[src/rtl/mem_req_ctrl_pkg.sv]
// Shared types and widths for the memory request controller.
// The optional watchdog is enabled by defining MEM_TIMEOUT_EN.
package mem_req_ctrl_pkg;

  localparam int unsigned DATA_WIDTH = 32;
  localparam int unsigned ADDR_WIDTH = 32;

  typedef enum logic [1:0] {
    IDLE  = 2'd0,
    ISSUE = 2'd1,
    DRAIN = 2'd2
  } mem_ctrl_state_t;

  typedef struct packed {
    logic                  we;
    logic [ADDR_WIDTH-1:0] addr;
    logic [DATA_WIDTH-1:0] wdata;
  } mem_req_t;

endpackage

[src/rtl/mem_req_ctrl_chk.sv]
// Assertion checker for mem_req_ctrl: parameter legality and credit return overflow.
module mem_req_ctrl_chk #(
  parameter int unsigned MAX_OUTSTANDING = 2,
  parameter int unsigned CREDITS         = 2,
  parameter int unsigned TIMEOUT_CYCLES  = 255,
  parameter int unsigned CW              = 2
) (
  input logic          clk,
  input logic          rst,
  input logic          rsp_consumed,
  input logic [CW-1:0] credits
);

  // A returned credit while already full means downstream consumed something never sent.
  credit_overflow_a : assert property (@(posedge clk) disable iff (rst)
    rsp_consumed |-> (credits != CW'(CREDITS)));

  param_range_a : assert property (@(posedge clk) disable iff (rst)
    (MAX_OUTSTANDING >= 32'd1) && (MAX_OUTSTANDING <= 32'd7) && (TIMEOUT_CYCLES >= 32'd1));

endmodule

[src/rtl/mem_req_ctrl_sat_updown_ctr.sv]
// Saturating up/down counter with synchronous load; simultaneous inc and dec hold the value.
module sat_updown_ctr #(
  parameter int unsigned MAX     = 2,
  parameter int unsigned WIDTH   = $clog2(MAX + 1),
  parameter int unsigned RST_VAL = 0
) (
  input  logic             clk,
  input  logic             rst,
  input  logic             load,
  input  logic [WIDTH-1:0] load_val,
  input  logic             inc,
  input  logic             dec,
  output logic [WIDTH-1:0] count
);

  logic [WIDTH-1:0] count_r;

  // Count register: load wins, then saturating step in either direction.
  always_ff @(posedge clk or posedge rst) begin
    if (rst) begin
      count_r <= WIDTH'(RST_VAL);
    end else if (load) begin
      count_r <= load_val;
    end else if (inc && !dec && (count_r != WIDTH'(MAX))) begin
      count_r <= count_r + WIDTH'(1'b1);
    end else if (dec && !inc && (count_r != {WIDTH{1'b0}})) begin
      count_r <= count_r - WIDTH'(1'b1);
    end else begin
      count_r <= count_r;
    end
  end

  assign count = count_r;

endmodule

[src/rtl/mem_req_ctrl.sv]
// Memory request controller: single hold register, outstanding-read and credit tracking,
// flush/drain, registered response pair. Optional watchdog under MEM_TIMEOUT_EN.
module mem_req_ctrl
  import mem_req_ctrl_pkg::*;
#(
  parameter int unsigned MAX_OUTSTANDING = 2,
  parameter int unsigned CREDITS         = 2,
  parameter int unsigned TIMEOUT_CYCLES  = 255
) (
  input  logic                  clk,
  input  logic                  rst,
  input  logic                  req_vld,
  output logic                  req_rdy,
  input  logic                  req_we,
  input  logic [ADDR_WIDTH-1:0] req_addr,
  input  logic [DATA_WIDTH-1:0] req_wdata,
  output logic                  mem_req_vld,
  input  logic                  mem_req_rdy,
  output logic                  mem_req_we,
  output logic [ADDR_WIDTH-1:0] mem_req_addr,
  output logic [DATA_WIDTH-1:0] mem_req_wdata,
  input  logic                  mem_rsp_vld,
  input  logic [DATA_WIDTH-1:0] mem_rsp_data,
  output logic                  m_rsp_vld,
  output logic [DATA_WIDTH-1:0] m_rsp_data,
  input  logic                  rsp_consumed,
  input  logic                  flush,
  output logic                  flush_done,
  output logic                  busy,
  output logic                  spurious_err,
  output logic                  timeout_err
);

  localparam int unsigned OW = $clog2(MAX_OUTSTANDING + 1);
  localparam int unsigned CW = $clog2(CREDITS + 1);

  mem_ctrl_state_t       state_r, state_s;
  mem_req_t              hold_r;
  logic                  flush_seen_r;
  logic                  m_rsp_vld_r, flush_done_r, spur_r;
  logic [DATA_WIDTH-1:0] m_rsp_data_r;
  logic [OW-1:0]         outst_s, outst_ld_s;
  logic [CW-1:0]         credits_s, credits_ld_s;
  logic                  req_rdy_s, req_fire_s, mem_fire_s, rd_fire_s, rsp_ok_s;
  logic                  drain_exit_s, tmo_hit_s;

  assign req_rdy_s  = (state_r == IDLE) && !flush &&
                      (req_we || ((outst_s < OW'(MAX_OUTSTANDING)) && (credits_s != {CW{1'b0}})));
  assign req_fire_s = req_vld && req_rdy_s;
  assign mem_fire_s = (state_r == ISSUE) && mem_req_rdy;
  assign rd_fire_s  = mem_fire_s && !hold_r.we;
  assign rsp_ok_s   = mem_rsp_vld && (outst_s != {OW{1'b0}});

  // A watchdog reset must not lose a read issued in the very same cycle.
  assign outst_ld_s   = rd_fire_s ? OW'(1'b1) : {OW{1'b0}};
  assign credits_ld_s = CW'(CREDITS) - (rd_fire_s ? CW'(1'b1) : {CW{1'b0}});

  sat_updown_ctr #(.MAX(MAX_OUTSTANDING), .WIDTH(OW), .RST_VAL(0)) u_outst_ctr (
    .clk      (clk),
    .rst      (rst),
    .load     (tmo_hit_s),
    .load_val (outst_ld_s),
    .inc      (rd_fire_s),
    .dec      (rsp_ok_s),
    .count    (outst_s)
  );

  sat_updown_ctr #(.MAX(CREDITS), .WIDTH(CW), .RST_VAL(CREDITS)) u_credit_ctr (
    .clk      (clk),
    .rst      (rst),
    .load     (tmo_hit_s),
    .load_val (credits_ld_s),
    .inc      (rsp_consumed),
    .dec      (rd_fire_s),
    .count    (credits_s)
  );

  // Next-state logic; DRAIN exits in the cycle the last outstanding read returns.
  always_comb begin
    state_s      = state_r;
    drain_exit_s = 1'b0;
    case (state_r)
      IDLE: begin
        if (flush) begin
          state_s = DRAIN;
        end else if (req_fire_s) begin
          state_s = ISSUE;
        end else begin
          state_s = IDLE;
        end
      end
      ISSUE: begin
        if (mem_fire_s) begin
          state_s = (flush_seen_r || flush) ? DRAIN : IDLE;
        end else begin
          state_s = ISSUE;
        end
      end
      DRAIN: begin
        if ((outst_s == {OW{1'b0}}) || ((outst_s == OW'(1'b1)) && rsp_ok_s) || tmo_hit_s) begin
          state_s      = IDLE;
          drain_exit_s = 1'b1;
        end else begin
          state_s = DRAIN;
        end
      end
      default: begin
        state_s = IDLE;
      end
    endcase
  end

  // State, hold register and flush memory while a request is held.
  always_ff @(posedge clk or posedge rst) begin
    if (rst) begin
      state_r      <= IDLE;
      hold_r       <= '{we: 1'b0, addr: {ADDR_WIDTH{1'b0}}, wdata: {DATA_WIDTH{1'b0}}};
      flush_seen_r <= 1'b0;
    end else begin
      state_r <= state_s;
      if (req_fire_s) begin
        hold_r <= '{we: req_we, addr: req_addr, wdata: req_wdata};
      end else begin
        hold_r <= hold_r;
      end
      if (state_r != ISSUE) begin
        flush_seen_r <= 1'b0;
      end else if (flush) begin
        flush_seen_r <= 1'b1;
      end else begin
        flush_seen_r <= flush_seen_r;
      end
    end
  end

  // Registered response pair, drain-done pulse and sticky spurious flag.
  always_ff @(posedge clk or posedge rst) begin
    if (rst) begin
      m_rsp_vld_r  <= 1'b0;
      m_rsp_data_r <= {DATA_WIDTH{1'b0}};
      flush_done_r <= 1'b0;
      spur_r       <= 1'b0;
    end else begin
      m_rsp_vld_r  <= rsp_ok_s;
      m_rsp_data_r <= rsp_ok_s ? mem_rsp_data : m_rsp_data_r;
      flush_done_r <= drain_exit_s;
      spur_r       <= spur_r || (mem_rsp_vld && (outst_s == {OW{1'b0}}));
    end
  end

`ifdef MEM_TIMEOUT_EN
  localparam int unsigned WW = $clog2(TIMEOUT_CYCLES + 1);

  logic [WW-1:0] wdog_r;
  logic          tmo_r;
  logic          wdog_run_s;

  assign wdog_run_s = (outst_s != {OW{1'b0}}) && !mem_rsp_vld;
  assign tmo_hit_s  = wdog_run_s && (wdog_r == WW'(TIMEOUT_CYCLES - 32'd1));

  // Watchdog: counts silent cycles with reads in flight; any response restarts it.
  always_ff @(posedge clk or posedge rst) begin
    if (rst) begin
      wdog_r <= {WW{1'b0}};
      tmo_r  <= 1'b0;
    end else begin
      if (!wdog_run_s || tmo_hit_s) begin
        wdog_r <= {WW{1'b0}};
      end else begin
        wdog_r <= wdog_r + WW'(1'b1);
      end
      tmo_r <= tmo_r || tmo_hit_s;
    end
  end

  assign timeout_err = tmo_r;
`else
  assign tmo_hit_s   = 1'b0;
  assign timeout_err = 1'b0;
`endif

  assign req_rdy       = req_rdy_s;
  assign mem_req_vld   = (state_r == ISSUE);
  assign mem_req_we    = hold_r.we;
  assign mem_req_addr  = hold_r.addr;
  assign mem_req_wdata = hold_r.wdata;
  assign m_rsp_vld     = m_rsp_vld_r;
  assign m_rsp_data    = m_rsp_data_r;
  assign flush_done    = flush_done_r;
  assign busy          = (state_r == ISSUE) || (outst_s != {OW{1'b0}});
  assign spurious_err  = spur_r;

  mem_req_ctrl_chk #(
    .MAX_OUTSTANDING (MAX_OUTSTANDING),
    .CREDITS         (CREDITS),
    .TIMEOUT_CYCLES  (TIMEOUT_CYCLES),
    .CW              (CW)
  ) u_chk (
    .clk          (clk),
    .rst          (rst),
    .rsp_consumed (rsp_consumed),
    .credits      (credits_s)
  );

endmodule

[config.mk]
export PLATFORM = asap7
export DESIGN_NAME = mem_req_ctrl
export DESIGN_NICKNAME = d
export VERILOG_FILES = /design/src/rtl/mem_req_ctrl_pkg.sv /design/src/rtl/mem_req_ctrl_chk.sv /design/src/rtl/mem_req_ctrl_sat_updown_ctr.sv /design/src/rtl/mem_req_ctrl.sv
export SDC_FILE = /design/constraint.sdc
export NUM_CORES = 1
export LEC_CHECK = 0
export ABC_AREA = 0
export BUFFER_PORTS_ARGS = -buffer_cell BUFx2_ASAP7_75t_R
export CELL_PAD_IN_SITES_DETAIL_PLACEMENT = 0
export CELL_PAD_IN_SITES_GLOBAL_PLACEMENT = 1
export CORE_MARGIN = 2.5
export CORE_UTILIZATION = 39
export CORNER = BC
export DETAILED_ROUTE_END_ITERATION = 8
export GPL_TIMING_DRIVEN = 0
export HOLD_SLACK_MARGIN = 12.0
export PLACE_DENSITY_LB_ADDON = 0.1
export SYNTH_ARGS = -nofsm -noshare
export SYNTH_HDL_FRONTEND = slang
export SYNTH_SLANG_ARGS = --single-unit
[constraint.sdc]
# times in ps, capacitances in fF
create_clock -name clk -period 424 [get_ports clk]
set_input_delay 42.4 -clock clk [delete_from_list [all_inputs] [get_ports clk]]
set_output_delay 42.4 -clock clk [all_outputs]
set_load 1 [all_outputs]
==> run summary, run 1 <==
Netlist cell types -> 30
Req. time, crit path -> 382 ps
r2r setup slk -> 231 ps
clock root buffer -> BUFx4
clock slew at reported path FFs -> 23 ps
number of vias per cell -> 5.834
#FFs+latches synth -> 107
worst min-delay path class -> input pin to register
reg-to-reg startpoint -> state_r[1]
worst skew pair latency -> 49 ps
H-tree levels -> 3
Final min period -> 275.0 ps
Final period util -> 0.6485
global-route wire length before repair -> 3.139 mm
Final HPWL DP -> 1.612 mm
Final Setup Violations -> 0
Hold EP -> m_rsp_data[21]
clk sink count -> 107
Design Power -> 0.001922 W
Slew HR -> 0.7269
Residual DRC -> 0
RePlAce Congestion -> 0.5389
top_reg_cell synth -> DFFASRHQNx1
Total Wirelength -> 2.027 mm
Hold Vio Cnt, Final -> 0
Synth top area share -> 0.5707
Reg2Reg Depth -> 5
largest net degree at the start of global routing -> 35
status -> completed
Routed Antenna Nets -> 0
hold depth -> 3
RR Endpoint -> mem_req_wdata[27]
Worst setup EP type -> output port
post-synthesis sequential area ratio -> 0.5707
TritonCTS clock tree -> done
Antenna Cells -> 0
Vias -> 5922
syn avg cell area -> 0.1463 sq um
Post-CTS Hold Buffers -> 101
hold_sp -> mem_rsp_data[21]
Max Fanout on Critical Path -> 10
Max Fclk -> 3637 MHz
Setup Buffers After CTS -> 0
CORE AREA -> 177.9 sq um
Final TNS setup -> 0 ps
Post-synth ARST share -> 1.000
Clock Skew -> 3.557 ps
Wirelength per Cell -> 1.997 um
PD cells -> 18600 nW/um^2
P&R area growth vs syn -> 45.37%
fraction of layout cells with a size suffix above 1 -> 0.5180
Post-Synthesis Cells -> 486
Starting Density -> 0.3996
Synth Warn # -> 1
Worst VDD drop -> 3.862 mV
Overall Global Routing Usage -> 0.07183
final max-slew violation count -> 0
Lkg Pwr -> 47.89 nW
Max Buffers Root-to-Sink -> 2
drt initial violations -> 130
vias in the first global route -> 5779
Core Util, Final -> 0.5809
Worst Path Class, Setup -> register to output port
biggest area consumer among synthesized cells -> DFFASRHQNx1
num ports -> 208
Die Ht -> 18.50 um
# rows -> 49
mapped cell area -> 71.08 sq um
IO buf count -> 206
# resized after CTS -> 0
die area -> 342.3 sq um
Max Cap Viol -> 0
CTS buffer count -> 9
Die X -> 18.50 um
Slew @ Worst Pin -> 87.40 ps
GRT Residual Overflow -> 0
Arr. time, crit path -> 233 ps
final net count -> 1017
unrepaired setup endpoints after global routing -> no
startpoint types -> register
top post-synthesis cells by area -> DFFASRHQNx1 57%, OA21x2 15%, AO21x1 12%
drt first pass iters -> 3
==> metrics by stage <==
stage               cells  setup slack [ps]  cell area (sq um)  hold slack, ps
finish               1015             149.0              103.3           15.94
global route         1015             137.2              103.3           12.16
CTS                  1015             144.8              103.3           13.92
detailed placement    899             201.7              94.57           37.39
global placement      896             14.15              93.59           37.16
floorplan             592             102.2              75.71           35.87
==> kinds of logic (layout without fill, tap and decap cells) <==
logic type / count (synthesis) / count (layout) / share of synthesized area
AO/OA/AOI/OAI: 211 / 211 / 0.2866
buffers and inverters: 147 / 472 / 0.1126
flip-flops: 107 / 107 / 0.5707
AND/OR/NAND/NOR: 17 / 17 / 0.02421
other: 2 / 108 / 0.001231
XOR/XNOR: 2 / 2 / 0.004718
==> worst max-delay path: stages, from the launching register on <==
cell and delay (ps):
DFFASRHQNx1 56, NAND2x1 16, AO21x2 23, BUFx3 22
BUFx3 22, AND4x2 26, BUFx2 15
==> routing by layer <==
layer / routed length [um] / vias to the layer above / global-route usage
M4: 230 / 124 / 0.03910
M2: 728 / 3135 / 0.1428
M1: - / 2292 / -
M3: 917 / 371 / 0.1372
M7: 0 / - / 0
M5: 151 / 0 / 0.03442
M6: 0 / 0 / 0
==> synth_stat cells (2+ instances only) <==
cell type / n
INVx1: 111
DFFASRHQNx1: 107
OA21x2: 101
AO21x1: 99
BUFx2: 16
BUFx3: 11
BUFx4f: 5
NAND2x1: 5
AND4x2: 4
OAI21x1: 3
AND2x2: 2
AND3x1: 2
BUFx6f: 2
OR4x1: 2
==> report_power, final <==
group / internal [W] / switching, W
clock: 0.0000632 / 0.000124
combinational: 0.000574 / 0.000431
sequential: 0.000662 / 0.0000674
total: 0.00130 / 0.000623
==> state kept, by name, summed over array words and instances, names as in the netlist <==
register,count
spurious_err,1
mem_req_wdata,32
mem_req_we,1
m_rsp_data,32
state_r,2
mem_req_addr,32
flush_done,1
m_rsp_vld,1
u_outst_ctr.count,2
u_credit_ctr.count,2
flush_seen_r,1
==> cell usage in the layout (no fill, tap or decap), types with 2 or more instances in the layout <==
| cell type | count |
|---|---|
| TIEHIx1 | 107 |
| DFFASRHQNx1 | 107 |
| OR4x1 | 2 |
| AND4x2 | 4 |
| NAND2x1 | 5 |
| INVx1 | 110 |
| AND3x1 | 2 |
| BUFx4 | 9 |
| BUFx4f | 5 |
| INVx2 | 2 |
| OA21x2 | 101 |
| BUFx3 | 11 |
| AO21x1 | 99 |
| INVx4 | 2 |
| AND2x2 | 2 |
| OAI21x1 | 3 |
| INVx3 | 2 |
| BUFx6f | 2 |
| BUFx16f | 3 |
| BUFx2 | 325 |
==> cell type report <==
| type | instances | area [sq um] |
|---|---|---|
| Multi-Input combinational cell | 230 | 22.42 |
| Clock buffer | 11 | 1.064 |
| Fill cell | 1050 | 74.56 |
| Timing Repair Buffer | 310 | 23.34 |
| Buffer | 34 | 3.003 |
| Tie cell | 108 | 4.724 |
| Inverter | 113 | 5.016 |
| Sequential cell | 107 | 40.56 |
| Tap cell | 98 | 2.858 |
| Clock inverter | 4 | 0.3353 |
==> worst max-delay path by stage <==
stage | startpoint | to | slack [ps] | cells past startpoint
global placement | rst | u_credit_ctr.count[1] | 14 | 2
floorplan | rst | u_credit_ctr.count[1] | 102 | 1
finish | u_credit_ctr.count[1] | req_rdy | 149 | 6
global route | u_credit_ctr.count[1] | req_rdy | 137 | 6
CTS | u_credit_ctr.count[1] | req_rdy | 145 | 6
detailed placement | u_credit_ctr.count[1] | req_rdy | 202 | 6
(Power assumes the default switching activity.)
==> run 2, diff against run 1 <==
--- a/config.mk
+++ b/config.mk
@@ -10,7 +10,7 @@
 export CELL_PAD_IN_SITES_DETAIL_PLACEMENT = 0
 export CELL_PAD_IN_SITES_GLOBAL_PLACEMENT = 1
 export CORE_MARGIN = 2.5
-export CORE_UTILIZATION = 39
+export CORE_UTILIZATION = 35
 export CORNER = BC
 export DETAILED_ROUTE_END_ITERATION = 8
 export GPL_TIMING_DRIVEN = 0
==> constraint.sdc (replaced) <==
# times in ps, capacitances in fF
create_clock -name clk -period 250 [get_ports clk]
set_input_delay 25 -clock clk [delete_from_list [all_inputs] [get_ports clk]]
set_output_delay 25 -clock clk [all_outputs]
set_load 1 [all_outputs]
==> run summary, run 2 (synthesis results as in run 1) <==
Clock Skew -> 4.089 ps
TritonCTS clock tree -> done
Worst setup EP type -> output port
Slew @ Worst Pin -> 150.4 ps
worst min-delay path class -> input pin to async pin
Vias -> 6820
CORE AREA -> 199.4 sq um
M4 Wirelength -> 267 um
IO buf count -> 206
vias in the first global route -> 6339
die area -> 370.6 sq um
Die Ht -> 19.25 um
Final TNS setup -> 0 ps
slowest stage cell on the critical path -> DFFASRHQNx1
clock slew at reported path FFs -> 25 ps
Design Power -> 0.003745 W
Max Cap Viol -> 0
number of vias per cell -> 5.558
largest net degree at the start of global routing -> 56
Req. time, crit path -> 225 ps
Core Util, Final -> 0.5940
unrepaired setup endpoints after global routing -> no
Final Setup Violations -> 0
worst skew pair latency -> 51 ps
Die X -> 19.25 um
CP Cell Sequence -> BUFx3 > AO21x2 > BUFx3 > AND4x2 > BUFx2
status -> completed
Overall Global Routing Usage -> 0.07061
P&R area growth vs syn -> 66.62%
r2r setup slk -> 38 ps
Final period util -> 0.9477
drt initial violations -> 102
Max Fclk -> 4221 MHz
Worst VDD drop -> 6.260 mV
most common library cell in the layout ignoring fill and taps -> BUFx2
Residual DRC -> 0
clk sink count -> 107
Antenna Cells -> 0
Starting Density -> 0.3565
max incr delay on CP -> 42 ps
PD cells -> 31620 nW/um^2
fraction of layout cells with a size suffix above 1 -> 0.6064
Total Wirelength -> 2.277 mm
RePlAce Congestion -> 0.5308
Wirelength per Cell -> 1.856 um
GRT Residual Overflow -> 0
num ports -> 208
Hold Vio Cnt, Final -> 0
Max Fanout on Critical Path -> 12
global-route wire length before repair -> 3.326 mm
Max Buffers Root-to-Sink -> 2
WHS -> 12.93 ps
Routed Antenna Nets -> 0
startpoint types -> register
wire length on M2 -> 792 um
Lkg Pwr -> 57.57 nW
Routed M3 length -> 1.067 mm
Arr. time, crit path -> 212 ps
Final min period -> 236.9 ps
Slew HR -> 0.5300
CTS buffer count -> 9
H-tree levels -> 3
Crit path top cell by count -> BUFx3
final max-slew violation count -> 0
# rows -> 52
final net count -> 1222
drt first pass iters -> 4
Worst Path Class, Setup -> register to output port
clock root buffer -> BUFx4
most frequent cells in the layout -> 526 x BUFx2, 110 x INVx1, 107 x DFFASRHQNx1, 107 x TIEHIx1, 101 x OA21x2
Final HPWL DP -> 1.623 mm
-- run 2: timing repair --
item | in CTS | in global routing
hold buffers | 186 | 117
pin swaps | 0 | 1
endpoints found under the hold margin | 154 | 87
setup buffers | 2 | 4
resized for setup | 0 | 0
setup endpoints to repair | 1 | 1
-- run 2: power breakdown --
group / total, W / switching [W] / internal (W)
Sequential: 0.00123 / 0.000110 / 0.00112
Combinational: 0.00213 / 0.000846 / 0.00129
Clock: 0.000376 / 0.000227 / 0.000150
Total: 0.00374 / 0.00118 / 0.00256
-- run 2: cell type report --
type | instances | area (sq um)
timing repair buffer | 516 | 37.95
tap | 104 | 3.033
clock buffer | 12 | 1.400
buffer | 33 | 2.916
sequential | 107 | 40.56
fill | 1144 | 80.96
multi-input combinational | 230 | 22.42
inverter | 113 | 5.030
clock inverter | 4 | 0.3937
tie | 108 | 4.724
-- run 2: path summary, 6_finish.rpt --
kind / startpoint / endpoint / depth (start not counted)
max: u_outst_ctr.count[1] / req_rdy / 5
min: rst / m_rsp_data[29] / 4
max reg2reg: u_outst_ctr.count[1] / mem_req_wdata[31] / 8
min reg2reg: spurious_err / spurious_err / 1
max in group asynchronous: rst / mem_req_wdata[14] / 5
min in group clk: mem_rsp_vld / spurious_err / 5
-- run 2: critical path: cells and delay by family (launching register included) --
kind	cells	cell delay (ps)
flops	1	42
buf+inv	3	60
simple gates	1	26
compound gates	1	32
-- run 2: routing by layer --
layer,vias to the layer above,part of all wire,track usage
M7,-,0,0
M6,0,0,0
M5,0,0.066,0.03363
M4,124,0.12,0.03900
M3,402,0.47,0.1353
M2,3590,0.35,0.1400
M1,2704,-,-
-- run 2: per-stage QoR --
| step | worst slack (ps) | instances | area, sq um |
|---|---|---|---|
| 3_5_place_dp | 45.53 | 903 | 94.11 |
| 6_report | 13.06 | 1227 | 118.4 |
| 5_1_grt | 4.034 | 1227 | 118.4 |
| 3_3_place_gp | 25.59 | 902 | 93.78 |
| 2_1_floorplan | 74.97 | 592 | 75.73 |
| 4_1_cts | 6.636 | 1106 | 109.6 |
